<file path="config.mk">
export PLATFORM = ihp-sg13g2
export DESIGN_NAME = dma_psdpram_rd_arb_flat
export DESIGN_NICKNAME = d
export VERILOG_FILES = /design/src/rtl/dma_psdpram_rd_arb_if.sv /design/src/rtl/dma_psdpram_rd_arb.sv /design/src/flat_wrapper.sv
export SDC_FILE = /design/constraint.sdc
export NUM_CORES = 1
export LEC_CHECK = 0
export BUFFER_PORTS_ARGS = -buffer_cell sg13g2_buf_4
export CAP_MARGIN = 20
export CORE_AREA = 20 20 265 268
export DETAILED_ROUTE_END_ITERATION = 10
export DIE_AREA = 0 0 285 288
export PLACE_DENSITY_LB_ADDON = 0.05
export SLEW_MARGIN = 25
export SYNTH_ARGS = -nofsm -noshare
export SYNTH_HDL_FRONTEND = slang
export SYNTH_SLANG_ARGS = --single-unit
</file>
<file path="constraint.sdc">
create_clock -name clk -period 1.75 [get_ports clk]
set_input_delay 0.0875 -clock clk [delete_from_list [all_inputs] [get_ports clk]]
set_output_delay 0.0875 -clock clk [all_outputs]
set_load 0.02 [all_outputs]
</file>
<file path="src/rtl/dma_psdpram_rd_arb_if.sv">
// Segmented DMA RAM read bus: per-channel, per-segment command and pipelined response.
// CH channels are packed channel-major, then segment.
interface dma_psdpram_rd_arb_if #(
    parameter int CH             = 1,
    parameter int SEG_COUNT      = 2,
    parameter int SEG_DATA_WIDTH = 128,
    parameter int SEG_ADDR_WIDTH = 8
);
    logic [CH*SEG_COUNT*SEG_ADDR_WIDTH-1:0] cmd_addr;
    logic [CH*SEG_COUNT-1:0]                cmd_valid;
    logic [CH*SEG_COUNT-1:0]                cmd_ready;
    logic [CH*SEG_COUNT*SEG_DATA_WIDTH-1:0] resp_data;
    logic [CH*SEG_COUNT-1:0]                resp_valid;
    logic [CH*SEG_COUNT-1:0]                resp_ready;

    modport master (
        output cmd_addr, cmd_valid, resp_ready,
        input  cmd_ready, resp_data, resp_valid
    );

    modport slave (
        input  cmd_addr, cmd_valid, resp_ready,
        output cmd_ready, resp_data, resp_valid
    );
endinterface

</file>
<file path="src/rtl/dma_psdpram_rd_arb.sv">
// Per-segment round-robin arbiter sharing one segmented RAM read port between PORTS requesters.
// A per-segment tag FIFO steers in-order RAM responses back to the port that issued each read.
module dma_psdpram_rd_arb #(
    parameter int PORTS          = 2,
    parameter int SEG_COUNT      = 2,
    parameter int SEG_DATA_WIDTH = 128,
    parameter int SEG_ADDR_WIDTH = 8,
    parameter int FIFO_DEPTH     = 8,
    parameter int CL_PORTS       = $clog2(PORTS)
) (
    input  logic                  clk,
    input  logic                  rst_n,
    dma_psdpram_rd_arb_if.slave   s_rd,
    dma_psdpram_rd_arb_if.master  m_rd
);
    localparam int AW = SEG_ADDR_WIDTH;
    localparam int DW = SEG_DATA_WIDTH;
    localparam int IW = $clog2(FIFO_DEPTH);
    localparam int PW = IW + 1;
    localparam logic [PW-1:0] DEPTH_CNT = PW'(FIFO_DEPTH);
    localparam logic [PW-1:0] PTR_INC   = {{(PW-1){1'b0}}, 1'b1};

    for (genvar n = 0; n < SEG_COUNT; n++) begin : g_seg
        logic [CL_PORTS-1:0] last_grant_q, last_grant_d;
        logic [CL_PORTS-1:0] lock_port_q, lock_port_d;
        logic                lock_q, lock_d;
        logic [PW-1:0]       wr_ptr_q, wr_ptr_d, rd_ptr_q, rd_ptr_d;
        logic [CL_PORTS-1:0] fifo_q [FIFO_DEPTH];
        logic [CL_PORTS-1:0] fifo_d [FIFO_DEPTH];
        logic [PORTS-1:0]    req_s, port_resp_ready_s;
        logic [CL_PORTS-1:0] grant_s, head_s;
        logic [AW-1:0]       addr_s;
        logic                full_s, empty_s, cmd_valid_s, resp_ready_s, resp_fwd_s;
        logic                push_s, pop_s;
        int                  idx_s;

        always_comb begin
            req_s             = '0;
            port_resp_ready_s = '0;
            for (int p = 0; p < PORTS; p++) begin
                req_s[p]             = s_rd.cmd_valid[p*SEG_COUNT+n];
                port_resp_ready_s[p] = s_rd.resp_ready[p*SEG_COUNT+n];
            end
        end

        // Locked grant holds a stalled command; otherwise scan from last_grant+1, nearest requester wins.
        always_comb begin
            grant_s = last_grant_q;
            idx_s   = 0;
            if (lock_q) begin
                grant_s = lock_port_q;
            end else begin
                for (int i = PORTS; i >= 1; i--) begin
                    idx_s   = (int'(last_grant_q) + i) % PORTS;
                    grant_s = req_s[idx_s] ? idx_s[CL_PORTS-1:0] : grant_s;
                end
            end
        end

        always_comb begin
            addr_s = '0;
            for (int p = 0; p < PORTS; p++) begin
                addr_s = (grant_s == CL_PORTS'(p)) ? s_rd.cmd_addr[(p*SEG_COUNT+n)*AW +: AW] : addr_s;
            end
        end

        assign full_s       = (wr_ptr_q - rd_ptr_q) == DEPTH_CNT;
        assign empty_s      = (wr_ptr_q == rd_ptr_q);
        assign head_s       = fifo_q[rd_ptr_q[IW-1:0]];
        assign cmd_valid_s  = rst_n & (lock_q | (|req_s)) & ~full_s;
        assign push_s       = cmd_valid_s & m_rd.cmd_ready[n];
        assign resp_ready_s = rst_n & ~empty_s & port_resp_ready_s[head_s];
        assign resp_fwd_s   = rst_n & m_rd.resp_valid[n] & ~empty_s;
        assign pop_s        = m_rd.resp_valid[n] & resp_ready_s;

        // Next-state: push/advance grant on handshake, lock on stall, pop on response handshake.
        always_comb begin
            last_grant_d = last_grant_q;
            lock_d       = lock_q;
            lock_port_d  = lock_port_q;
            wr_ptr_d     = wr_ptr_q;
            rd_ptr_d     = rd_ptr_q;
            fifo_d       = fifo_q;
            if (push_s) begin
                fifo_d[wr_ptr_q[IW-1:0]] = grant_s;
                wr_ptr_d                 = wr_ptr_q + PTR_INC;
                last_grant_d             = grant_s;
                lock_d                   = 1'b0;
            end else if (cmd_valid_s) begin
                lock_d      = 1'b1;
                lock_port_d = grant_s;
            end else begin
                lock_d = lock_q;
            end
            if (pop_s) begin
                rd_ptr_d = rd_ptr_q + PTR_INC;
            end else begin
                rd_ptr_d = rd_ptr_q;
            end
        end

        always_ff @(posedge clk or negedge rst_n) begin
            if (!rst_n) begin
                last_grant_q <= CL_PORTS'(PORTS - 1);
                lock_q       <= 1'b0;
                lock_port_q  <= '0;
                wr_ptr_q     <= '0;
                rd_ptr_q     <= '0;
                fifo_q       <= '{default: '0};
            end else begin
                last_grant_q <= last_grant_d;
                lock_q       <= lock_d;
                lock_port_q  <= lock_port_d;
                wr_ptr_q     <= wr_ptr_d;
                rd_ptr_q     <= rd_ptr_d;
                fifo_q       <= fifo_d;
            end
        end

        assign m_rd.cmd_valid[n]          = cmd_valid_s;
        assign m_rd.cmd_addr[n*AW +: AW]  = addr_s;
        assign m_rd.resp_ready[n]         = resp_ready_s;

        for (genvar p = 0; p < PORTS; p++) begin : g_port
            assign s_rd.cmd_ready[p*SEG_COUNT+n]  = rst_n & m_rd.cmd_ready[n] & ~full_s
                                                    & (grant_s == CL_PORTS'(p));
            assign s_rd.resp_valid[p*SEG_COUNT+n] = resp_fwd_s & (head_s == CL_PORTS'(p));
            assign s_rd.resp_data[(p*SEG_COUNT+n)*DW +: DW] = m_rd.resp_data[n*DW +: DW];
        end
    end
endmodule

</file>
<file path="src/flat_wrapper.sv">
// flat-port wrapper written by rule: the top's interface ports become plain ports
module dma_psdpram_rd_arb_flat 
#(
    parameter int PORTS          = 2,
    parameter int SEG_COUNT      = 2,
    parameter int SEG_DATA_WIDTH = 128,
    parameter int SEG_ADDR_WIDTH = 8,
    parameter int FIFO_DEPTH     = 8,
    parameter int CL_PORTS       = $clog2(PORTS)
)
  (clk, rst_n, s_rd_cmd_addr, s_rd_cmd_valid, s_rd_resp_ready, s_rd_cmd_ready, s_rd_resp_data, s_rd_resp_valid, m_rd_cmd_addr, m_rd_cmd_valid, m_rd_resp_ready, m_rd_cmd_ready, m_rd_resp_data, m_rd_resp_valid);
  dma_psdpram_rd_arb_if #(.CH(2), .SEG_COUNT(SEG_COUNT), .SEG_DATA_WIDTH(SEG_DATA_WIDTH), .SEG_ADDR_WIDTH(SEG_ADDR_WIDTH)) s_rd_i ();
  dma_psdpram_rd_arb_if #(.CH(1), .SEG_COUNT(SEG_COUNT), .SEG_DATA_WIDTH(SEG_DATA_WIDTH), .SEG_ADDR_WIDTH(SEG_ADDR_WIDTH)) m_rd_i ();
  input  logic clk;
  input  logic rst_n;
  input wire logic [$bits(s_rd_i.cmd_addr)-1:0] s_rd_cmd_addr;
  input wire logic [$bits(s_rd_i.cmd_valid)-1:0] s_rd_cmd_valid;
  input wire logic [$bits(s_rd_i.resp_ready)-1:0] s_rd_resp_ready;
  output wire logic [$bits(s_rd_i.cmd_ready)-1:0] s_rd_cmd_ready;
  output wire logic [$bits(s_rd_i.resp_data)-1:0] s_rd_resp_data;
  output wire logic [$bits(s_rd_i.resp_valid)-1:0] s_rd_resp_valid;
  output wire logic [$bits(m_rd_i.cmd_addr)-1:0] m_rd_cmd_addr;
  output wire logic [$bits(m_rd_i.cmd_valid)-1:0] m_rd_cmd_valid;
  output wire logic [$bits(m_rd_i.resp_ready)-1:0] m_rd_resp_ready;
  input wire logic [$bits(m_rd_i.cmd_ready)-1:0] m_rd_cmd_ready;
  input wire logic [$bits(m_rd_i.resp_data)-1:0] m_rd_resp_data;
  input wire logic [$bits(m_rd_i.resp_valid)-1:0] m_rd_resp_valid;
  assign s_rd_i.cmd_addr = s_rd_cmd_addr;
  assign s_rd_i.cmd_valid = s_rd_cmd_valid;
  assign s_rd_i.resp_ready = s_rd_resp_ready;
  assign s_rd_cmd_ready = s_rd_i.cmd_ready;
  assign s_rd_resp_data = s_rd_i.resp_data;
  assign s_rd_resp_valid = s_rd_i.resp_valid;
  assign m_rd_cmd_addr = m_rd_i.cmd_addr;
  assign m_rd_cmd_valid = m_rd_i.cmd_valid;
  assign m_rd_resp_ready = m_rd_i.resp_ready;
  assign m_rd_i.cmd_ready = m_rd_cmd_ready;
  assign m_rd_i.resp_data = m_rd_resp_data;
  assign m_rd_i.resp_valid = m_rd_resp_valid;
  dma_psdpram_rd_arb #(.PORTS(PORTS), .SEG_COUNT(SEG_COUNT), .SEG_DATA_WIDTH(SEG_DATA_WIDTH), .SEG_ADDR_WIDTH(SEG_ADDR_WIDTH), .FIFO_DEPTH(FIFO_DEPTH), .CL_PORTS(CL_PORTS)) u_core (.clk(clk), .rst_n(rst_n), .s_rd(s_rd_i), .m_rd(m_rd_i));
endmodule
</file>
### Word level (Yosys, flattened, before mapping)

Index checks and enable logic that the tools add are counted.

| word-level totals | value |
|---|---|
| flip-flop bits (word level) | 38 |
| output and inout bits | 540 |
| word-level logic and storage cells | 148 |

| operators by class | value |
|---|---|
| add/sub/neg operators | 10 |
| order comparisons | 12 |
| equality and inequality tests | 4 |
| muxes and demuxes | 40 |
| bitwise gates (word level) | 48 |
| reductions and logical operators | 8 |

Operators with widths:

| kind | number |
|---|---|
| two-way mux 1 bit | 32 |
| bitwise AND 1 bit | 28 |
| adder 4 x 1 -> 4 bit, second input constant | 4 |
| bitwise mux 8 bit | 2 |
| >= comparator 4 bit, second input constant | 4 |
| two-way mux 8 bit | 2 |
| inverter 3 -> 4 bit | 4 |
| < comparator 2 x 3 -> 1 bit, second input constant | 4 |
| inverter 1 bit | 10 |
| == test 4 bit | 2 |
| == test 4 bit, second input constant | 2 |
| < comparator 4 x 1 -> 1 bit, second input constant | 2 |
| subtractor 4 bit | 2 |
| binary-select mux 1 bit (select 3 bit) | 2 |
| demux 1 bit (select 3 bit) | 2 |
| adder 1 bit, second input constant | 4 |
| bitwise AND 1 bit, first input constant | 4 |
| < comparator 1 x 2 -> 1 bit, second input constant | 2 |
| AND reduction 2 bit | 2 |
| nonzero test 2 bit | 2 |
| OR reduction 2 bit | 2 |
| logical AND 1 bit | 2 |
| bitwise OR 1 bit | 2 |

### Depth between registers and ports, before layout

Gate-level depths: netlist of the first run.

| logic depth | value |
|---|---|
| word-level depth | 10 |
| gate-level depth with buffers | 7 |

### Least setup slack after synthesis of the first run

No wires, ideal clock.

| timing | value |
|---|---|
| path type | reg-to-reg |
| start | register u_core.g_seg[0].rd_ptr_q[0] |
| end | register u_core.g_seg[0].rd_ptr_q[3] |
| data arrival time | 1.140 ns |
| required time | 1.628 ns |
| slack | 0.488 ns |
| cell stages (with the launch flop) | 8 |
| period minus slack after synthesis | 1.262 ns |
| cell sequence | dfrbpq_1 > buf_8 > mux4_1 > mux2_2 > nor4_1 > a21o_1 > nand4_1 > xnor2_1 |

| between the ends | value |
|---|---|
| longest elaborated chain between the ends | 8 |

Ends and longest elaborated chain:

| what | line | RTL |
|---|---|---|
| start: declaration | dma_psdpram_rd_arb.sv:27 | `logic [PW-1:0] wr_ptr_q, wr_ptr_d, rd_ptr_q, rd_ptr_d;` |
| start signal: assignment | dma_psdpram_rd_arb.sv:115 | `rd_ptr_q <= rd_ptr_d;` |
| inverter 3 -> 4 bit (implied by the code) | dma_psdpram_rd_arb.sv:69 | `assign head_s = fifo_q[rd_ptr_q[IW-1:0]];` |
| binary-select mux 1 bit (select 3 bit) | dma_psdpram_rd_arb.sv:69 |  |
| two-way mux 1 bit (implied by the code) (2 in series) | dma_psdpram_rd_arb.sv:69 |  |
| two-way mux 1 bit (implied by the code) (2 in series) | dma_psdpram_rd_arb.sv:72 | `assign resp_ready_s = rst_n & ~empty_s & port_resp_ready_s[head_s];` |
| bitwise AND 1 bit | dma_psdpram_rd_arb.sv:72 |  |
| bitwise AND 1 bit | dma_psdpram_rd_arb.sv:74 | `assign pop_s = m_rd.resp_valid[n] & resp_ready_s;` |

Parallel ways exist; a longest one is shown, timed or not. The select of a mux whose other input is x is not followed.
A chain may end at the register's enable or synchronous reset.

### Worst setup path in the final report of the first run

| timing | value |
|---|---|
| start | register u_core.g_seg[0].rd_ptr_q[0] |
| end | output s_rd_cmd_ready[0] |

| between the ends | value |
|---|---|
| longest elaborated chain between the ends | 5 |

Ends and longest elaborated chain:

| what | line | RTL |
|---|---|---|
| subtractor 4 bit | dma_psdpram_rd_arb.sv:67 | `assign full_s = (wr_ptr_q - rd_ptr_q) == DEPTH_CNT;` |
| == test 4 bit | dma_psdpram_rd_arb.sv:67 |  |
| inverter 1 bit | dma_psdpram_rd_arb.sv:125 | `assign s_rd.cmd_ready[p*SEG_COUNT+n] = rst_n & m_rd.cmd_ready[n] & ~full_s` |
| bitwise AND 1 bit | dma_psdpram_rd_arb.sv:125 |  |
| bitwise AND 1 bit | dma_psdpram_rd_arb.sv:126 | `& (grant_s == CL_PORTS'(p));` |
| end: declaration | flat_wrapper.sv:19 | `output wire logic [$bits(s_rd_i.cmd_ready)-1:0] s_rd_cmd_ready;` |

No other way between the ends.

==> out/qor.json, run 1 <==
{
  "finalCritPeriodShare": {"value": 86.6, "unit": "%"},
  "worst_hold_margin": {"value": 0.126, "unit": "ns"},
  "core_area": {"value": 0.0592, "unit": "mm2"},
  "r2r_setup_slack": {"value": 0.24, "unit": "ns"},
  "synth_cell_types": {"value": 30},
  "placementRows": {"value": 64},
  "timing.setup.critical_path_class": {"value": "register to output pin"},
  "largest_net_degree_at_the_start_of_global_routing": {"value": 9},
  "initial_antenna_violation_count": {"value": 0},
  "num_vias": {"value": 2784},
  "hold_viol": {"value": 0},
  "power_frac_comb": {"value": 41.2, "unit": "%"},
  "seq_area_frac_synth": {"value": 23.2, "unit": "%"},
  "area.growth.synth_to_final": {"value": -30.7, "unit": "%"},
  "max_fanout_violation_count": {"value": 0},
  "routed_via_density": {"value": 8.57},
  "worst-r2r-cell-count": {"value": 6},
  "drcViolationCount": {"value": 0},
  "synthesized_flop_and_latch_total": {"value": 38},
  "critical_path.reg2reg.startpoint": {"value": "u_core.g_seg[1].rd_ptr_q[0]"},
  "synthesis.area": {"value": 0.00803, "unit": "mm2"},
  "worstPathMaxFanout": {"value": 8},
  "antenna_violating_nets_post_route": {"value": 0},
  "critPathArrivalTime": {"value": 1.43, "unit": "ns"},
  "clock.fmax": {"value": 0.660, "unit": "GHz"},
  "postSynthAreaPerCell": {"value": 10.8, "unit": "um2"},
  "placement.io_buffers": {"value": 73},
  "fill_cells": {"value": 4496},
  "tritoncts": {"value": "done"},
  "fp.dieH": {"value": 288, "unit": "um"},
  "antenna_cells_inserted": {"value": 0},
  "gr_overflow_total": {"value": 0},
  "slew-limit-headroom": {"value": 87.9, "unit": "%"},
  "clock_power_share": {"value": 14.5, "unit": "%"},
  "cts_h_tree_lvls": {"value": 3},
  "slew_violations": {"value": 0},
  "power.net_switching": {"value": 1.43, "unit": "mW"},
  "power_switching_share": {"value": 31.7, "unit": "%"},
  "worstMarginPinSlew": {"value": 0.303, "unit": "ns"},
  "skew": {"value": 0.00271, "unit": "ns"},
  "internal_power_of_the_cells": {"value": 3.09, "unit": "mW"},
  "yosysWarnings": {"value": 1},
  "cts-hold-fix-buffers": {"value": 0},
  "critical_path_required": {"value": 1.66, "unit": "ns"},
  "layout_commonest_cell": {"value": "sg13g2_buf_4"},
  "avgRoutedWirePerCell": {"value": 134, "unit": "um"},
  "grt.total_usage": {"value": 6.75, "unit": "%"},
  "post_cts_repair_timing_setup_buffer_count": {"value": 2},
  "mostFrequentLayoutCells": {"value": "sg13g2_buf_4 (73), sg13g2_dfrbpq_1 (38), sg13g2_mux2_1 (37)"},
  "timing.hold.worst.class": {"value": "primary input to asynchronous set/reset pin"},
  "rsz_0062_raised_after_global_routing": {"value": "no"},
  "vdd.ir_drop.worst": {"value": 0.00714, "unit": "V"},
  "synth_flop_cell": {"value": "sg13g2_dfrbpq_1"},
  "vias_in_the_first_global_route": {"value": 3155},
  "drt_first_iter_violations": {"value": 95},
  "clock-sinks": {"value": 38},
  "die_area": {"value": 0.0821, "unit": "mm2"},
  "clock_tree.buffer_depth": {"value": 2},
  "final-setup-viol-count": {"value": 0},
  "wirelength": {"value": 43.4, "unit": "mm"},
  "start_util": {"value": 13.6, "unit": "%"},
  "clkSlewWorstSetupHoldPaths": {"value": 0.03, "unit": "ns"},
  "cellPowerDensity": {"value": 814, "unit": "mW/mm2"},
  "layout-drive-gt1-share": {"value": 28.3, "unit": "%"},
  "finalWorstPathRequiredPeriod": {"value": 1.52, "unit": "ns"},
  "cap_viol_max_count": {"value": 0},
  "post_synth_inst_count": {"value": 745},
  "place.gp.congestion": {"value": 0.643},
  "critPathCaptureType": {"value": "output pin"},
  "place.detailed.instances": {"value": 312},
  "status": {"value": "finished clean"},
  "endpoint": {"value": "s_rd_cmd_ready[0]"},
  "total_number_of_tap_cells": {"value": 0},
  "leakage": {"value": 3370, "unit": "nW"},
  "reg2reg_to": {"value": "u_core.g_seg[1].fifo_q[3]"},
  "insertion_delay": {"value": 0.18, "unit": "ns"},
  "cp-start-kind": {"value": "register"},
  "grt_first_pass_wirelength": {"value": 51.7, "unit": "mm"},
  "finalCoreUtilization": {"value": 9.39, "unit": "%"},
  "net_count_of_the_mapped_netlist": {"value": 1047},
  "hpwlAfterDp": {"value": 39.5, "unit": "mm"},
  "firstDrtPassIters": {"value": 4},
  "sequentialPowerShare": {"value": 44.3, "unit": "%"},
  "setup_tns": {"value": 0, "unit": "ns"},
  "post_layout_nonfiller_instances": {"value": 325},
  "num-nets-final": {"value": 627},
  "cts-resized-gates": {"value": 0},
  "io_pins": {"value": 842},
  "cts-buffers-inserted": {"value": 9},
  "setup.worst_path.start": {"value": "u_core.g_seg[0].rd_ptr_q[0]"},
  "die_outline_width": {"value": 285, "unit": "um"},
  "root_buffer": {"value": "sg13g2_buf_8"}
}
## worst max-delay path, cell delays in order, from the launching register on
cell	delay [ns]
sg13g2_dfrbpq_1	0.33
sg13g2_nand2b_2	0.15
sg13g2_o21ai_1	0.12
sg13g2_nand4_1	0.12
sg13g2_o21ai_1	0.10
sg13g2_buf_2	0.11
sg13g2_nand3_1	0.10
sg13g2_nor2_1	0.09
sg13g2_buf_4	0.12
## cell usage after synthesis, types with 4 or more instances
| library cell | count | share of area (%) |
|---|---|---|
| sg13g2_a21o_1 | 4 | 0.63 |
| sg13g2_and2_1 | 7 | 0.79 |
| sg13g2_buf_1 | 521 | 47 |
| sg13g2_buf_8 | 6 | 1.8 |
| sg13g2_dfrbpq_1 | 38 | 23 |
| sg13g2_inv_1 | 12 | 0.81 |
| sg13g2_mux2_1 | 37 | 8.4 |
| sg13g2_mux4_1 | 4 | 1.9 |
| sg13g2_nand2_1 | 13 | 1.2 |
| sg13g2_nand3_1 | 6 | 0.68 |
| sg13g2_nand4_1 | 4 | 0.54 |
| sg13g2_nor2_1 | 13 | 1.2 |
| sg13g2_nor3_1 | 16 | 1.8 |
| sg13g2_nor4_1 | 9 | 1.2 |
| sg13g2_o21ai_1 | 9 | 1.0 |
| sg13g2_xnor2_1 | 12 | 2.2 |
| sg13g2_xor2_1 | 12 | 2.2 |
## flip-flops by register name, summed over array words and instances, names as in the netlist
| name | cells |
|---|---|
| u_core.g_seg.fifo_q | 16 |
| u_core.g_seg.rd_ptr_q | 8 |
| u_core.g_seg.wr_ptr_q | 8 |
| u_core.g_seg.last_grant_q | 2 |
| u_core.g_seg.lock_port_q | 2 |
| u_core.g_seg.lock_q | 2 |
## kinds of logic after synthesis
family                 Yosys count  share of synthesized area, %
flip-flops                      38                          23.2
buffers and inverters          539                          49.6
AND/OR/NAND/NOR                 86                          10.2
AO/OA/AOI/OAI                   15                          1.87
XOR/XNOR                        24                          4.34
multiplexers                    43                          10.8
## layer usage
layer   track usage, %  vias up  wire length (um)
Metal2            9.51     1496             14000
Metal5           0.453        -               776
Metal3            14.1      233             25000
Metal4            2.56       27              3630
Metal1               -     1028                 -
## power by group through the flow
stage,Sequential [mW],Combinational (mW),Clock (mW)
2_1_floorplan,1.90,2.02,0
3_5_place_dp,2.05,1.89,0
3_3_place_gp,2.07,1.93,0
5_1_grt,2.07,2.06,0.723
6_report,2.01,1.86,0.657
4_1_cts,2.03,1.92,0.684
## worst min path at each step
stage | to | slack (ns) | cells past startpoint
global placement | s_rd_resp_data[291] | 0.18 | 0
CTS | u_core.g_seg[0].rd_ptr_q[3] | 0.12 | 1
finish | u_core.g_seg[0].rd_ptr_q[1] | 0.13 | 1
floorplan | u_core.g_seg[0].fifo_q[0] | 0.18 | 0
global route | u_core.g_seg[0].rd_ptr_q[3] | 0.12 | 1
detailed placement | s_rd_resp_data[291] | 0.18 | 0
## area by class of cell
class | count | area [um2] | share of cell area [%]
Clock buffer | 9 | 212 | 3.82
Clock inverter | 2 | 10.9 | 0.196
Sequential cell | 38 | 1860 | 33.5
Timing Repair Buffer | 96 | 1230 | 22.1
Multi-Input combinational cell | 168 | 2180 | 39.2
Inverter | 12 | 65.3 | 1.17
## metrics by stage
step,worst slack (ns),total power [mW],instance area [um2]
3_5_place_dp,0.200,3.94,5320
4_1_cts,0.179,4.63,5560
5_1_grt,0.0336,4.85,5560
3_3_place_gp,0.195,4.00,5320
2_1_floorplan,0.488,3.92,8030
6_report,0.235,4.53,5560
(Power assumes the default switching activity.)
==> run 2, diff against run 1 <==
REMOVE_ABC_BUFFERS = 1   (was default)
==> run 2 against run 1 <==
Net effect:
- first-iteration DRC count grew to 6.5 times the previous value
- final cell count increased by 0.62%
- sequential cell count did not move
- sequential share of layout area decreased by 0.076 points
- wire length grew to 3.0 times the previous value
- worst hold slack better by 0.020 ns
- register-to-register slack worse by 0.07 ns
- setup slack got worse by 0.096 ns
- die area unchanged
- clock skew grew 0.0028 ns
- fmax fell by 6.0%
- via count grew 41%
==> out/qor.json, run 2 (same netlist as run 1, synthesis figures left out) <==
{
  "tritoncts": {"value": "done"},
  "die_outline_width": {"value": 285, "unit": "um"},
  "initial_antenna_violation_count": {"value": 0},
  "avgRoutedWirePerCell": {"value": 399, "unit": "um"},
  "gr_overflow_total": {"value": 0},
  "stdcell_area": {"value": 0.00558, "unit": "mm2"},
  "critPathArrivalTime": {"value": 1.52, "unit": "ns"},
  "critPathCaptureType": {"value": "output pin"},
  "finalCoreUtilization": {"value": 9.41, "unit": "%"},
  "timing.setup.critical_path_class": {"value": "register to output pin"},
  "antenna_cells_inserted": {"value": 0},
  "io_pins": {"value": 842},
  "vdd.ir_drop.worst": {"value": 0.00904, "unit": "V"},
  "drcViolationCount": {"value": 0},
  "area.growth.synth_to_final": {"value": -30.6, "unit": "%"},
  "number_of_flip_flops_in_the_largest_register": {"value": 16},
  "skew": {"value": 0.00553, "unit": "ns"},
  "post_layout_nonfiller_instances": {"value": 327},
  "critical_path_required": {"value": 1.66, "unit": "ns"},
  "timing.hold.worst.class": {"value": "primary input to register"},
  "total_number_of_tap_cells": {"value": 0},
  "fp.dieH": {"value": 288, "unit": "um"},
  "final-setup-viol-count": {"value": 0},
  "worstPathMaxFanout": {"value": 7},
  "grt.total_usage": {"value": 20.3, "unit": "%"},
  "mostFrequentLayoutCells": {"value": "sg13g2_buf_4 (73), sg13g2_dfrbpq_1 (38), sg13g2_mux2_1 (37)"},
  "slew-limit-headroom": {"value": 81.3, "unit": "%"},
  "insertion_delay": {"value": 0.18, "unit": "ns"},
  "placementRows": {"value": 64},
  "final_critical_path_setup_slack": {"value": 0.139, "unit": "ns"},
  "layout-drive-gt1-share": {"value": 27.8, "unit": "%"},
  "hpwlAfterDp": {"value": 125, "unit": "mm"},
  "cap_viol_max_count": {"value": 0},
  "max_flop_register": {"value": "u_core.g_seg.fifo_q"},
  "core_area": {"value": 0.0592, "unit": "mm2"},
  "layout_top_registers": {"value": "u_core.g_seg.fifo_q (16), u_core.g_seg.rd_ptr_q (8), u_core.g_seg.wr_ptr_q (8)"},
  "cts-resized-gates": {"value": 0},
  "vias_in_the_first_global_route": {"value": 3233},
  "max_fanout_violation_count": {"value": 0},
  "setup_tns": {"value": 0, "unit": "ns"},
  "finalCritPeriodShare": {"value": 92.1, "unit": "%"},
  "clock-sinks": {"value": 38},
  "rsz_0062_raised_after_global_routing": {"value": "no"},
  "num-nets-final": {"value": 629},
  "root_buffer": {"value": "sg13g2_buf_8"},
  "start_util": {"value": 13.6, "unit": "%"},
  "worstMarginPinSlew": {"value": 0.469, "unit": "ns"},
  "place.gp.congestion": {"value": 0.831},
  "firstDrtPassIters": {"value": 5},
  "antenna_violating_nets_post_route": {"value": 0},
  "clkSlewWorstSetupHoldPaths": {"value": 0.03, "unit": "ns"},
  "grt_first_pass_wirelength": {"value": 139, "unit": "mm"},
  "largest_net_degree_at_the_start_of_global_routing": {"value": 9},
  "wirelength": {"value": 131, "unit": "mm"},
  "worst_hold_margin": {"value": 0.146, "unit": "ns"},
  "place.detailed.instances": {"value": 313},
  "placement.io_buffers": {"value": 73},
  "cts-buffers-inserted": {"value": 9},
  "clock.fmax": {"value": 0.621, "unit": "GHz"},
  "routed_via_density": {"value": 12.0},
  "dp_worst_setup_slack": {"value": 0.228, "unit": "ns"},
  "power.total": {"value": 4.68, "unit": "mW"},
  "cp-start-kind": {"value": "register"},
  "leakage": {"value": 3370, "unit": "nW"},
  "clock_tree.buffer_depth": {"value": 2},
  "slew_violations": {"value": 0},
  "cellPowerDensity": {"value": 840, "unit": "mW/mm2"},
  "drt_first_iter_violations": {"value": 615},
  "die_area": {"value": 0.0821, "unit": "mm2"},
  "finalWorstPathRequiredPeriod": {"value": 1.61, "unit": "ns"},
  "status": {"value": "finished clean"},
  "num_vias": {"value": 3923},
  "dpl-instance-area": {"value": 0.00533, "unit": "mm2"},
  "cts_h_tree_lvls": {"value": 3},
  "hold_viol": {"value": 0},
  "layout_commonest_cell": {"value": "sg13g2_buf_4"}
}
-- run 2: changes by cell type in the layout (fill, tap and decap cells not counted), sizes merged --
cell  change
buf       +2
-- run 2: path summary, 6_finish.rpt --
path                            slack [ns]  cells after the start                           to                         from
min in group asynchronous             0.17                      1    u_core.g_seg[1].fifo_q[4]                        rst_n
worst min-delay path                  0.15                      4       u_core.g_seg[0].lock_q            m_rd_cmd_ready[0]
worst max register to register        0.17                      6    u_core.g_seg[1].fifo_q[1]  u_core.g_seg[1].rd_ptr_q[0]
worst max-delay path                  0.14                      5           m_rd_resp_ready[1]  u_core.g_seg[1].rd_ptr_q[0]
worst min register to register        0.29                      1  u_core.g_seg[0].rd_ptr_q[3]  u_core.g_seg[0].rd_ptr_q[3]
max in group asynchronous             0.75                      4    u_core.g_seg[0].fifo_q[6]                        rst_n
-- run 2: routing by layer --
metal   wire [um]  GRT usage [%]
Metal2      50900           37.4
Metal3      49900           27.1
Metal4      24100           15.4
Metal5       5780           3.29
-- run 2: power by group --
group	internal [mW]	switching [mW]	total [mW]
Sequential	1.74	0.313	2.05
Clock	0.382	0.301	0.686
Combinational	0.974	0.969	1.94
-- run 2: timing repair --
item | CTS | global route
setup buffers | 0 | 3
hold buffers | 0 | 0
setup endpoints to repair | 0 | 2
-- run 2: final cells by class --
type / count / area (um2)
fillers: 4504 / 53600
multi-input cells: 168 / 2180
flip-flops and latches: 38 / 1860
repair buffers: 98 / 1240
clock buffers: 9 / 212
inverters: 12 / 65.3
clock inverters: 2 / 10.9
-- run 2: critical path, stage by stage, from the launching register on --
cell and delay [ns]:
sg13g2_dfrbpq_1 0.33, sg13g2_xor2_1 0.18, sg13g2_nor4_1 0.42, sg13g2_nor2_1 0.13, sg13g2_and2_1 0.15, sg13g2_buf_4 0.11
==> run 3, diff against run 2 <==
==> constraint.sdc (replaced) <==
create_clock -name clk -period 1.75 [get_ports clk]
set_input_delay 0.175 -clock clk [delete_from_list [all_inputs] [get_ports clk]]
set_output_delay 0.175 -clock clk [all_outputs]
set_load 0.02 [all_outputs]
==> run 3 against run 2 <==
Net effect:
- clock skew shrank 0.00065 ns
- total power rose by 0.27%
- first-iteration DRC count grew 33%
- final cell count is the same
- cell area rose by 0.23%
- sequential share of layout area about the same
- global-route usage about the same
- highest routed layer unchanged
- worst hold slack gained 0.099 ns
- sequential cell count unchanged
- clock-buffer cell count is the same
==> out/qor.json, run 3 (same netlist as run 1, synthesis figures left out) <==
{
  "place.gp.congestion": {"value": 0.820},
  "sequential_cell_area": {"value": 0.00187, "unit": "mm2"},
  "critPathTopFamily": {"value": "simple AND/OR/NAND/NOR gates"},
  "timing.hold.worst.class": {"value": "primary input to register"},
  "insertion_delay": {"value": 0.18, "unit": "ns"},
  "gr_overflow_total": {"value": 0},
  "routed_via_density": {"value": 12.1},
  "cts-hold-fix-buffers": {"value": 0},
  "placementRows": {"value": 64},
  "rsz_0062_raised_after_global_routing": {"value": "no"},
  "clock.fmax": {"value": 0.591, "unit": "GHz"},
  "drcViolationCount": {"value": 0},
  "power.total": {"value": 4.70, "unit": "mW"},
  "vdd.ir_drop.worst": {"value": 0.00470, "unit": "V"},
  "cellPowerDensity": {"value": 840, "unit": "mW/mm2"},
  "die_outline_width": {"value": 285, "unit": "um"},
  "stdcell_area": {"value": 0.00559, "unit": "mm2"},
  "grt_first_pass_wirelength": {"value": 139, "unit": "mm"},
  "crit_path_cell_chain": {"value": "xor2_1 > nor4_1 > nor2_1 > and3_1 > buf_4"},
  "post_layout_nonfiller_instances": {"value": 327},
  "cap_viol_max_count": {"value": 0},
  "worst_hold_margin": {"value": 0.245, "unit": "ns"},
  "slew_violations": {"value": 0},
  "worstPathMaxFanout": {"value": 4},
  "max_flop_register": {"value": "u_core.g_seg.fifo_q"},
  "number_of_flip_flops_in_the_largest_register": {"value": 16},
  "finalCritPeriodShare": {"value": 96.7, "unit": "%"},
  "status": {"value": "finished clean"},
  "worst_path_largest_cell_delay": {"value": 0.48, "unit": "ns"},
  "global_route.peak_usage_layer": {"value": "Metal2"},
  "clkSlewWorstSetupHoldPaths": {"value": 0.03, "unit": "ns"},
  "placement.io_buffers": {"value": 73},
  "largest_net_degree_at_the_start_of_global_routing": {"value": 9},
  "grt.total_usage": {"value": 20.3, "unit": "%"},
  "hpwlAfterDp": {"value": 125, "unit": "mm"},
  "wirelength": {"value": 131, "unit": "mm"},
  "initial_antenna_violation_count": {"value": 0},
  "total_number_of_tap_cells": {"value": 0},
  "layout_commonest_cell": {"value": "sg13g2_buf_4"},
  "critPathCaptureType": {"value": "output pin"},
  "cts-buffers-inserted": {"value": 9},
  "dpl-instance-area": {"value": 0.00535, "unit": "mm2"},
  "place.detailed.instances": {"value": 316},
  "critPathArrivalTime": {"value": 1.52, "unit": "ns"},
  "fp.dieH": {"value": 288, "unit": "um"},
  "slew-limit-headroom": {"value": 78.1, "unit": "%"},
  "grt.metal4_usage": {"value": 15.2, "unit": "%"},
  "timing.setup.critical_path_class": {"value": "register to output pin"},
  "max_fanout_violation_count": {"value": 0},
  "root_buffer": {"value": "sg13g2_buf_8"},
  "mostFrequentLayoutCells": {"value": "sg13g2_buf_4 (73), sg13g2_mux2_1 (37), sg13g2_dfrbpq_1 (36)"},
  "clock-sinks": {"value": 38},
  "core_area": {"value": 0.0592, "unit": "mm2"},
  "worstMarginPinSlew": {"value": 0.550, "unit": "ns"},
  "num_vias": {"value": 3953},
  "critical_path_required": {"value": 1.57, "unit": "ns"},
  "antenna_violating_nets_post_route": {"value": 0},
  "final-setup-viol-count": {"value": 0},
  "fill_cells": {"value": 4511},
  "grt_use_metal2": {"value": 37.6, "unit": "%"},
  "io_pins": {"value": 842},
  "num-nets-final": {"value": 629},
  "antenna_cells_inserted": {"value": 0},
  "cp-start-kind": {"value": "register"},
  "setup_tns": {"value": 0, "unit": "ns"},
  "avgRoutedWirePerCell": {"value": 400, "unit": "um"},
  "use_metal3": {"value": 27.3, "unit": "%"},
  "vias_in_the_first_global_route": {"value": 3274},
  "cp_buf_inv_count": {"value": 1},
  "area.growth.synth_to_final": {"value": -30.4, "unit": "%"},
  "finalWorstPathRequiredPeriod": {"value": 1.69, "unit": "ns"},
  "hold_viol": {"value": 0},
  "tritoncts": {"value": "done"},
  "drt_first_iter_violations": {"value": 818},
  "firstDrtPassIters": {"value": 4},
  "layout-drive-gt1-share": {"value": 29.1, "unit": "%"},
  "slowest_stage": {"value": "sg13g2_nor4_1"},
  "layout_top_registers": {"value": "u_core.g_seg.fifo_q (16), u_core.g_seg.rd_ptr_q (8), u_core.g_seg.wr_ptr_q (8)"},
  "start_util": {"value": 13.6, "unit": "%"},
  "die_area": {"value": 0.0821, "unit": "mm2"},
  "cts_h_tree_lvls": {"value": 3},
  "skew": {"value": 0.00488, "unit": "ns"},
  "multi_input_area": {"value": 0.00219, "unit": "mm2"},
  "clock_tree.buffer_depth": {"value": 2},
  "leakage": {"value": 3360, "unit": "nW"}
}
-- run 3: cell count changes in the layout (fill, tap and decap cells not counted) --
cell             previous run  this run
sg13g2_dfrbpq_1            38        36
sg13g2_dfrbpq_2             0         2
sg13g2_buf_1               24        23
sg13g2_buf_2                1         2
sg13g2_nor3_1              16        15
sg13g2_nor3_2               0         1
-- run 3: path summary, 6_finish.rpt --
path / from / endpoint / slack, ns / depth (start not counted)
max: u_core.g_seg[1].rd_ptr_q[0] / s_rd_resp_valid[3] / 0.06 / 5
min: m_rd_cmd_ready[0] / u_core.g_seg[0].lock_q / 0.24 / 4
max reg2reg: u_core.g_seg[1].rd_ptr_q[0] / u_core.g_seg[1].rd_ptr_q[3] / 0.19 / 6
min reg2reg: u_core.g_seg[0].wr_ptr_q[3] / u_core.g_seg[0].wr_ptr_q[3] / 0.30 / 1
max in group asynchronous: rst_n / u_core.g_seg[1].rd_ptr_q[2] / 0.74 / 4
min in group asynchronous: rst_n / u_core.g_seg[1].last_grant_q / 0.39 / 2
-- run 3: through the flow --
stage | setup slack (ns) | util (%)
after CTS | 0.0119 | 9.42
after global placement | 0.232 | 9.04
final | 0.0571 | 9.44
after global routing | 0.00248 | 9.44
after detailed placement | 0.209 | 9.04
after floorplan | 0.404 | -
-- run 3: routing by layer --
layer	vias up	share of wire (%)	routed length (um)
Metal5	-	4.4	5770
Metal4	106	19	24300
Metal3	587	38	50000
Metal2	2224	39	50800
Metal1	1036	-	-
-- run 3: worst reg2reg max path, stage delays in order, from the launching register on --
cell	delay, ns
sg13g2_dfrbpq_1	0.28
sg13g2_xor2_1	0.15
sg13g2_nor4_1	0.48
sg13g2_nor4_1	0.14
sg13g2_a21o_1	0.19
sg13g2_nand4_1	0.10
sg13g2_xnor2_1	0.10
-- run 3: cell type report --
class,instances,area share (%)
Clock inverter,2,0.195
Multi-Input combinational cell,168,39.2
Sequential cell,38,33.4
Timing Repair Buffer,98,22.3
Clock buffer,9,3.80
Inverter,12,1.17
-- run 3: where the power goes --
part / total [mW] / internal (mW) / switching, mW
Clock: 0.678 / 0.381 / 0.293
Combinational: 1.96 / 0.972 / 0.992
Sequential: 2.05 / 1.75 / 0.308
-- run 3: repair_timing --
item / CTS / global route
gates resized for setup: 0 / 3
endpoints found under the setup margin: 0 / 3
setup buffers: 0 / 0
